$ cat src/rtl/add_recover.sv
// add_recover: recovers unsigned A = C - B from an add-block sum, range-checks it
// and counts out-of-range results. Define ADD_RECOVER_SAT_EN to clamp instead of wrap.
module add_recover #(
    parameter int unsigned A_W   = 21,
    parameter int unsigned B_W   = 18,
    parameter int unsigned C_W   = 23,
    parameter int unsigned CNT_W = 16
) (
    input  logic             clk,
    input  logic             rst,
    input  logic             in_valid,
    output logic             in_ready,
    input  logic [C_W-1:0]   c_in,
    input  logic [B_W-1:0]   b_in,
    output logic             out_valid,
    input  logic             out_ready,
    output logic [A_W-1:0]   a_out,
    output logic             a_err,
    output logic [CNT_W-1:0] err_cnt
);

    localparam int unsigned D_W = C_W + 1;
    localparam logic [CNT_W-1:0] CNT_MAX = '1;

    logic             s1_valid_q, s1_valid_d;
    logic [D_W-1:0]   diff_q, diff_d;
    logic             s2_valid_q, s2_valid_d;
    logic [A_W-1:0]   a_out_q, a_out_d;
    logic             a_err_q, a_err_d;
    logic [CNT_W-1:0] err_cnt_q, err_cnt_d;

    logic             s2_load;
    logic             in_xfer;
    logic             out_xfer;
    logic             in_range;
    logic [D_W-1:0]   c_sx;
    logic [D_W-1:0]   b_sx;
    logic [A_W-1:0]   a_next;

    // Handshake, stage-1 subtract, stage-2 range check and saturating error count.
    always_comb begin
        c_sx     = {c_in[C_W-1], c_in};
        b_sx     = {{(D_W - B_W){b_in[B_W-1]}}, b_in};
        s2_load  = s1_valid_q & (~s2_valid_q | out_ready);
        in_ready = ~rst & (~s1_valid_q | s2_load);
        in_xfer  = in_valid & in_ready;
        out_xfer = s2_valid_q & out_ready;
        // In range iff non-negative and no bits set above the A field.
        in_range = ~diff_q[D_W-1] & (diff_q[D_W-2:A_W] == '0);
`ifdef ADD_RECOVER_SAT_EN
        if (in_range) begin
            a_next = diff_q[A_W-1:0];
        end else if (diff_q[D_W-1]) begin
            a_next = '0;
        end else begin
            a_next = '1;
        end
`else
        a_next = diff_q[A_W-1:0];
`endif

        s1_valid_d = s1_valid_q;
        diff_d     = diff_q;
        s2_valid_d = s2_valid_q;
        a_out_d    = a_out_q;
        a_err_d    = a_err_q;
        err_cnt_d  = err_cnt_q;

        if (s2_load) begin
            s1_valid_d = 1'b0;
        end
        if (in_xfer) begin
            s1_valid_d = 1'b1;
            diff_d     = c_sx - b_sx;
        end
        if (out_xfer) begin
            s2_valid_d = 1'b0;
        end
        if (s2_load) begin
            s2_valid_d = 1'b1;
            a_out_d    = a_next;
            a_err_d    = ~in_range;
        end
        if (out_xfer & a_err_q & (err_cnt_q != CNT_MAX)) begin
            err_cnt_d = err_cnt_q + CNT_W'(1);
        end
    end

    always_ff @(posedge clk) begin
        if (rst) begin
            s1_valid_q <= 1'b0;
            diff_q     <= '0;
            s2_valid_q <= 1'b0;
            a_out_q    <= '0;
            a_err_q    <= 1'b0;
            err_cnt_q  <= '0;
        end else begin
            s1_valid_q <= s1_valid_d;
            diff_q     <= diff_d;
            s2_valid_q <= s2_valid_d;
            a_out_q    <= a_out_d;
            a_err_q    <= a_err_d;
            err_cnt_q  <= err_cnt_d;
        end
    end

    assign out_valid = s2_valid_q;
    assign a_out     = a_out_q;
    assign a_err     = a_err_q;
    assign err_cnt   = err_cnt_q;

endmodule

$ cat config.mk
export PLATFORM = ihp-sg13g2
export DESIGN_NAME = add_recover
export DESIGN_NICKNAME = d
export VERILOG_FILES = /design/src/rtl/add_recover.sv
export SDC_FILE = /design/constraint.sdc
export NUM_CORES = 1
export LEC_CHECK = 0
export ABC_AREA = 1
export BUFFER_PORTS_ARGS = -buffer_cell sg13g2_buf_4
export CAP_MARGIN = 25
export CORE_MARGIN = 24
export CORE_UTILIZATION = 60
export CTS_BUF_LIST = sg13g2_buf_8
export DETAILED_ROUTE_END_ITERATION = 16
export PLACE_DENSITY_LB_ADDON = 0.15
export SYNTH_ARGS = -nofsm -noshare
export SYNTH_HDL_FRONTEND = slang
export SYNTH_SLANG_ARGS = --single-unit
$ cat constraint.sdc
create_clock -name clk -period 4.3 [get_ports clk]
set_clock_uncertainty 0.1 [all_clocks]
set_input_delay 0 -clock clk [delete_from_list [all_inputs] [get_ports clk]]
set_output_delay 0 -clock clk [all_outputs]
set_load 0.05 [all_outputs]
* Word level (Yosys, flattened, before mapping) *
Index checks and enable logic that the tools add are counted.

storage, ports and cells
  bits in registers = 64
  latch bits = 0
  memory bits (writable) = 0
  bits in read-only memories = 0
  input port bits = 45
  output and inout port bits = 40
  word-level logic and storage cells = 30
  memories = 0

cells by class
  add/subtract/negate cells = 2
  $mul = 0
  div/mod/pow operators = 0
  magnitude comparators = 0
  equality and inequality tests = 1
  shifts and indexed selects = 0
  mux-type cells = 4
  bitwise gates (word level) = 14
  reduce and logical (&&, ||, !) cells = 3

operators by type and width
  cell                                           number
  subtractor 23 x 18 -> 24 bit                   1
  adder 16 x 1 -> 16 bit, second input constant  1
  inequality test 16 bit, second input constant  1
  bitwise AND 1 bit                              7
  NOT 1 bit                                      5
  two-way mux 1 bit                              4
  nonzero test 2 bit                             2
  logical NOT 2 bit                              1
  OR 1 bit                                       2

* Longest topological paths before layout *
Gate-level depths: netlist (run 1).

  depth in word-level cells = 7
  mapped depth = 24
  mapped depth without buffers = 24

* Worst setup path before layout (run 1) *
Ideal clock, no wire load.

  path kind = reg-to-reg
  from = register err_cnt_q[1], in the netlist err_cnt[1]
  to = register err_cnt_q[12], in the netlist err_cnt[12]
  setup time = 0.126 ns
  arrival time = 1.723 ns
  required time = 4.074 ns
  setup slack = 2.351 ns
  stages on the path, launching flop included = 20
  buffers on the path = 0
  clock period less this slack = 1.949 ns
  cell sequence = dfrbpq_1 > nand3_1 > nor2b_1 > nand2_1 > nor2b_1 > nand2_1 > nor2b_1 > nand3_1 > nor2b_1 > nand3_1 > nor2_1 > nand2_2 > inv_1 > a21oi_2 > nand2_1 > inv_1 > nand2_1 > inv_2 > nor2_1 > nor3_1

between the ends
  word-level cells in the longest chain between the ends = 2
  elaborated cells between the ends (all ways) = 3
  classes of those cells = add/sub: 1; eq/ne: 1; bitwise: 1

RTL lines
  element                                                         RTL line  source
  start, declared                                                 30        logic [CNT_W-1:0] err_cnt_q, err_cnt_d;
  start signal, assigned                                          103       err_cnt_q <= err_cnt_d;
  branches (longest 2 deep; another with adder 16 x 1 -> 16 bit)  --

Several ways; the timed one is not identified.
A chain may end at the register's enable or synchronous reset.

* Worst setup path after layout (run 1) *
  from = register err_cnt_q[0], in the netlist err_cnt[0]
  to = register err_cnt_q[1], in the netlist err_cnt[1]

The elaborated chain is that of the path after synthesis.

==> flow_metrics.py, run 1 <==
metrics = {
    "grt": {
        "grt_pass1_wl_um": 21460,
        "antenna_found_initial": 0,
        "grt_usage": 0.07996,
        "grt_max_degree": 17,
        "grt_pass1_vias": 3534,
        "overflow": 0,
    },
    "sta": {
        "grt_setup_unrepaired": "no",
        "tightestPinTransition_ns": 0.1903,
        "whs_ns": 0.01363,
        "drv_fanout": 1,
        "slew_violations": 0,
        "slew_headroom": 0.9241,
        "fin_crit_sh": 0.5020,
        "hold_violations": 0,
        "final.setup.tns_ns": 0,
        "max_freq_mhz": 463.3,
        "period_needed_ns": 2.159,
        "fin_ws_ns": 2.141,
        "setup_viol_count_final": 0,
    },
    "critical_path": {
        "crit_chain": "nand3_1, nor2b_1, nand2_1, nor2b_1, nand2_1, nor2b_1, nand3_1, nor2b_1, nand3_1, nor2_1, nand2_2, inv_1, a21oi_2, inv_4, buf_1, nor2b_1, nor2_1, nor3_1",
        "cp_max_fo": 6,
        "worst-setup-path-type": "reg2reg",
        "critical_path.endpoint_type": "flop",
        "crit_path_frequent_cell": "nor2b_1",
        "arrival_ns": 2.16,
        "cp_slowest_cell": "dfrbpq_1",
        "required_ns": 4.30,
        "worst_setup_path_start_kind": "flop",
        "slowest_delay_ns": 0.22,
    },
    "power": {
        "irDropWorstVdd_v": 0.001546,
        "comb_power_share": 0.127,
        "seqPwrFrac": 0.576,
        "p_sw_frac": 0.1859,
        "power.switching_uw": 277.8,
        "fin_total_pwr_mw": 1.494,
        "pwr_density_cell_nw_per_um2": 167.4,
        "power_frac_clock": 0.298,
        "p_int_mw": 1.216,
        "p_leak_nw": 182.7,
    },
    "clocking": {
        "ctsHtreeMaxLevel": 4,
        "cts.sink_count": 64,
        "worstSkewPairLatency_ns": 0.22,
        "cts_resized": 0,
        "ctsLongestPathBuffers": 2,
        "cts_tree": "built",
        "cts_setup_buffers": 0,
        "cts_made_buffers": 17,
        "clockRootBuffer": "buf_8",
        "path_clk_slew_ns": 0.03,
    },
    "synthesis": {
        "synth_top_area_cell": "dfrbpq_1",
        "ys_top_cells_by_area": "dfrbpq_1, a21oi_1, nor2_1, o21ai_1, inv_1",
        "yosysMostFrequentCell": "a21oi_1",
        "synth_top_area_frac": 0.4725,
        "ys_seq_area_frac": 0.4725,
        "syn_inst": 474,
        "ys.flop_type": "dfrbpq_1",
        "yosysWarningCount": 1,
        "syn_avg_cell_area_um2": 14.00,
        "synthTopCellsByCount": "a21oi_1, dfrbpq_1, inv_1",
        "netlist_area_um2": 6635,
        "synthDistinctLibCells": 29,
        "ys_ff_latch": 64,
    },
    "layout": {
        "synthToLayoutAreaGrowth_pct": 34.51,
        "final_core_util": 0.8319,
        "drive_above_1_share": 0.1954,
        "finish.net_count": 702,
        "finalNonFillerCells": 655,
        "num-fill-cells": 421,
        "diodes": 0,
        "design_area_um2": 8925,
    },
    "routing": {
        "routed_wl_um": 13140,
        "wl_per_cell_um": 20.06,
        "drt_drc_violations_left": 0,
        "drtIter0Drc": 240,
        "wl_metal4_um": 336,
        "wl_metal3_um": 5522,
        "viasPerCell": 5.273,
        "vias": 3454,
        "drtAntennaViolNets": 0,
        "drt-metal2-wl_um": 7281,
        "highest_layer": "Metal4",
        "drt-pass1-iter-count": 4,
    },
    "outcome": {
        "status": "complete, but fails checks",
        "violations": "fanout limit",
    },
    "placement": {
        "dp_hpwl_um": 10560,
        "numPlacedInstances": 627,
        "portBuffers": 84,
        "routabilityCongestion": 0.5351,
        "place_area_um2": 8344,
        "dp_slack_ns": 2.231,
    },
    "hold_path": {
        "hp-class": "in2reg",
    },
    "die": {
        "nWellTaps": 0,
        "num_rows": 27,
        "ios": 85,
        "start_util": 0.6185,
        "coreArea_um2": 10730,
        "die_area_um2": 23460,
        "fp.dieH_um": 153.2,
        "fp.dieW_um": 153.2,
    },
    "job": {
        "max_cap_viol_count": 0,
    },
}
path summary, 6_finish.rpt:
path | startpoint | cells after the start | slack, ns | end
worst min register to register | a_out[4] | 2 | 0.19 | a_out[4]
worst max register to register | err_cnt[0] | 18 | 2.14 | err_cnt[1]
worst max-delay path | err_cnt[0] | 18 | 2.14 | err_cnt[1]
worst min-delay path | out_ready | 5 | 0.01 | err_cnt[14]
cell families after synthesis:
group / Yosys count / share of synthesized area
xor gates and xnor gates: 25 / 0.05469
DFF: 64 / 0.4725
and+or+nand+nor: 185 / 0.2349
buffers and inverters: 84 / 0.07766
other: 1 / 0.001094
AOI/OAI and AO/OA: 115 / 0.1591
worst max-delay path, delay by kind of cell, from the launching register on:
kind | cells | cell delay [ns]
AND/OR/NAND/NOR | 14 | 1.34
buffers and inverters | 3 | 0.25
flip-flops | 1 | 0.22
AO/OA/AOI/OAI | 1 | 0.12
power groups by stage:
stage	sequential [mW]	combinational (mW)	clock, mW
detailed placement	0.867	0.179	0
floorplan	0.881	0.100	0
CTS	0.860	0.188	0.453
global placement	0.865	0.174	0
global route	0.862	0.210	0.484
finish	0.860	0.189	0.445
cell type report:
type / instances / area [um^2] / area share
clock buffer: 17 / 401.0 / 0.04493
multi-input combinational: 325 / 2977 / 0.3336
sequential: 64 / 3135 / 0.3513
timing repair buffer: 118 / 1566 / 0.1754
inverter: 67 / 381.0 / 0.04269
tie: 64 / 464.5 / 0.05204
timing repair:
action / CTS / global route
endpoints found under the hold margin: 10 / 0
hold buffers: 11 / 0
setup endpoints to repair: 0 / 0
registers in the layout (all words and copies together), names as in the netlist:
| register | flops |
|---|---|
| a_err | 1 |
| a_out | 21 |
| s1_valid_q | 1 |
| diff_q | 24 |
| out_valid | 1 |
| err_cnt | 16 |
routing by layer:
metal | vias to the layer above | GRT usage
Metal1 | 1881 | -
Metal3 | 65 | 0.1185
Metal2 | 1508 | 0.2116
Metal4 | 0 | 0.0005787
Metal5 | - | 0
layout by cell type, fill, tap and decap left out, types with 12 or more instances in the layout:
master and count:
buf_4 84, a21oi_1 73, dfrbpq_1 64, tiehi 64
inv_1 62, nor2_1 52, nand2_1 45, o21ai_1 39
buf_1 23, xnor2_1 19, nand3_1 18, nor3_1 18
buf_8 17, nor2b_1 14, nand2_2 14, nand2b_1 12
Power figures use the tool's default switching activity.
==> inputs of run 2 (changes only) <==
--- a/config.mk
+++ b/config.mk
@@ -9,7 +9,7 @@
 export BUFFER_PORTS_ARGS = -buffer_cell sg13g2_buf_4
 export CAP_MARGIN = 25
 export CORE_MARGIN = 24
-export CORE_UTILIZATION = 60
+export CORE_UTILIZATION = 51
 export CTS_BUF_LIST = sg13g2_buf_8
 export DETAILED_ROUTE_END_ITERATION = 16
 export PLACE_DENSITY_LB_ADDON = 0.15
==> constraint.sdc (replaced) <==
create_clock -name clk -period 1.75 [get_ports clk]
set_clock_uncertainty 0.1 [all_clocks]
set_input_delay 0 -clock clk [delete_from_list [all_inputs] [get_ports clk]]
set_output_delay 0 -clock clk [all_outputs]
set_load 0.05 [all_outputs]
==> run 2 against run 1 <==
  * The run ends with fanout limit, setup timing unresolved
  * Clock power grew to 2.6 times the previous value
  * Non-clock buffer count grew 58
  * Cell area grew 8.2%
  * Worst setup slack lost 2.3 ns
==> flow_metrics.py, run 2 (synthesized netlist as in run 1, its figures left out) <==
metrics = {
    "die": {
        "num_rows": 29,
        "coreArea_um2": 12470,
        "nWellTaps": 0,
        "fp.dieH_um": 162.1,
        "start_util": 0.5321,
        "ios": 85,
        "die_area_um2": 26260,
        "fp.dieW_um": 162.1,
    },
    "clocking": {
        "ctsLongestPathBuffers": 2,
        "path_clk_slew_ns": 0.03,
        "ctsHtreeMaxLevel": 4,
        "worstSkewPairLatency_ns": 0.22,
        "clockRootBuffer": "buf_8",
        "cts_made_buffers": 17,
        "cts_tree": "built",
        "cts.sink_count": 64,
    },
    "sta": {
        "slew_violations": 0,
        "grt_setup_unrepaired": "yes",
        "tightestPinTransition_ns": 0.2213,
        "slew_headroom": 0.9117,
        "setup_viol_count_final": 16,
        "fin_crit_sh": 1.082,
        "drv_fanout": 1,
        "period_needed_ns": 1.893,
        "fin_ws_ns": -0.1435,
        "max_freq_mhz": 528.1,
        "hold_violations": 0,
    },
    "layout": {
        "diodes": 0,
        "finalNonFillerCells": 728,
        "num-fill-cells": 542,
        "top_register": "diff_q",
        "synthToLayoutAreaGrowth_pct": 45.53,
        "seqCellArea_um2": 3143,
        "drive_above_1_share": 0.2445,
        "largest_reg_flops": 24,
        "finish.net_count": 760,
        "multiInputGateArea_um2": 3132,
        "final_common_cell": "buf_4",
        "layout_common_cells": "buf_4, buf_1, inv_1",
        "design_area_um2": 9656,
    },
    "routing": {
        "viasPerCell": 5.023,
        "vias": 3657,
        "drtAntennaViolNets": 0,
        "drtIter0Drc": 167,
        "drt_drc_violations_left": 0,
        "wl_per_cell_um": 19.43,
        "drt-pass1-iter-count": 4,
        "routed_wl_um": 14140,
    },
    "placement": {
        "place_area_um2": 8655,
        "routabilityCongestion": 0.5260,
        "portBuffers": 84,
        "numPlacedInstances": 663,
        "dp_hpwl_um": 10810,
        "dp_slack_ns": -0.1435,
    },
    "hold_path": {
        "hp-class": "in2reg",
        "min_from": "b_in[8]",
    },
    "critical_path": {
        "arrival_ns": 1.89,
        "worst-setup-path-type": "reg2reg",
        "cp_max_fo": 4,
        "critical_path.endpoint_type": "flop",
        "required_ns": 1.75,
        "rr_startpoint": "err_cnt[0]",
        "crit_start": "err_cnt[0]",
        "worst_setup_path_start_kind": "flop",
    },
    "grt": {
        "grt_pass1_vias": 3675,
        "overflow": 0,
        "grt_usage": 0.07318,
        "grt_pass1_wl_um": 21970,
        "grt_max_degree": 17,
        "antenna_found_initial": 0,
    },
    "power": {
        "irDropWorstVdd_v": 0.005224,
        "pwr_density_cell_nw_per_um2": 389.2,
        "fin_total_pwr_mw": 3.758,
        "p_leak_nw": 251.4,
    },
    "job": {
        "max_cap_viol_count": 0,
    },
    "outcome": {
        "violations": "fanout limit, setup timing",
        "status": "complete, but fails checks",
    },
}
==> run 2: changes by cell type in the layout (fill, tap and decap cells not counted), moves of 4 or more <==
cell | before | now
nor2b_2 | 1 | 7
nor2_2 | 2 | 19
nand2_1 | 45 | 39
buf_1 | 23 | 74
nand2_2 | 14 | 20
inv_1 | 62 | 73
nor3_2 | 0 | 6
nor2_1 | 52 | 35
nor3_1 | 18 | 12
dfrbpq_1 | 64 | 60
inv_2 | 3 | 7
nor2b_1 | 14 | 8
dfrbpq_2 | 0 | 4
==> run 2: repair_timing <==
action | in CTS | in global routing
endpoints found under the hold margin | 15 | 0
gates resized for setup | 12 | 26
hold buffers | 12 | 0
pin swaps | 10 | 15
setup buffers | 20 | 5
endpoints found under the setup margin | 16 | 20
==> run 2: path summary, 6_finish.rpt <==
check | cells after the start | slack [ns] | endpoint
worst min-delay path | 5 | 0.02 | diff_q[9]
worst max-delay path | 17 | -0.14 | err_cnt[2]
worst min register to register | 2 | 0.19 | a_out[17]
worst max register to register | 17 | -0.14 | err_cnt[2]
==> run 2: area by class of cell <==
| type | count | area share |
|---|---|---|
| Timing Repair Buffer | 176 | 0.2119 |
| Tie cell | 64 | 0.04810 |
| Multi-Input combinational cell | 325 | 0.3243 |
| Clock buffer | 17 | 0.04153 |
| Clock inverter | 15 | 0.008455 |
| Sequential cell | 64 | 0.3254 |
| Inverter | 67 | 0.04021 |
==> run 2: report_power, final <==
part	internal, mW	switching [mW]
Combinational	0.218	0.267
Clock	0.731	0.428
Sequential	2.08	0.0307
==> run 2: metal layers <==
| metal | wire length (um) | vias to the layer above | part of all wire | GRT usage |
|---|---|---|---|---|
| Metal1 | - | 2010 | - | - |
| Metal2 | 7927 | 1579 | 0.56 | 0.1873 |
| Metal3 | 5915 | 68 | 0.42 | 0.1130 |
| Metal4 | 301 | 0 | 0.021 | 0.0008622 |
| Metal5 | 0 | - | 0 | 0 |
==> run 2: worst max-delay path: stages, from the launching register on <==
cell      delay, ns
dfrbpq_2       0.18
nand3_1        0.11
nor2b_1        0.12
nand2_2        0.08
nor2b_2        0.08
nand2_2        0.07
nor2b_2        0.07
nand3_1        0.12
nor2b_2        0.09
nand3_1        0.13
nor2_2         0.10
nand2_2        0.07
inv_2          0.03
a21oi_2        0.11
buf_4          0.11
and3_1         0.08
nor2_1         0.07
nor3_1         0.04
==> run 2: metrics by stage <==
stage	hold slack, ns	util	setup TNS [ns]
after floorplan	0.03000	-	-0.3957
after global placement	0.1170	0.6940	-0.4647
after detailed placement	0.1207	0.6940	-2.139
after CTS	0.003362	0.7647	-1.275
after global routing	0.03136	0.7743	-4.224
final	0.02418	0.7743	-1.855
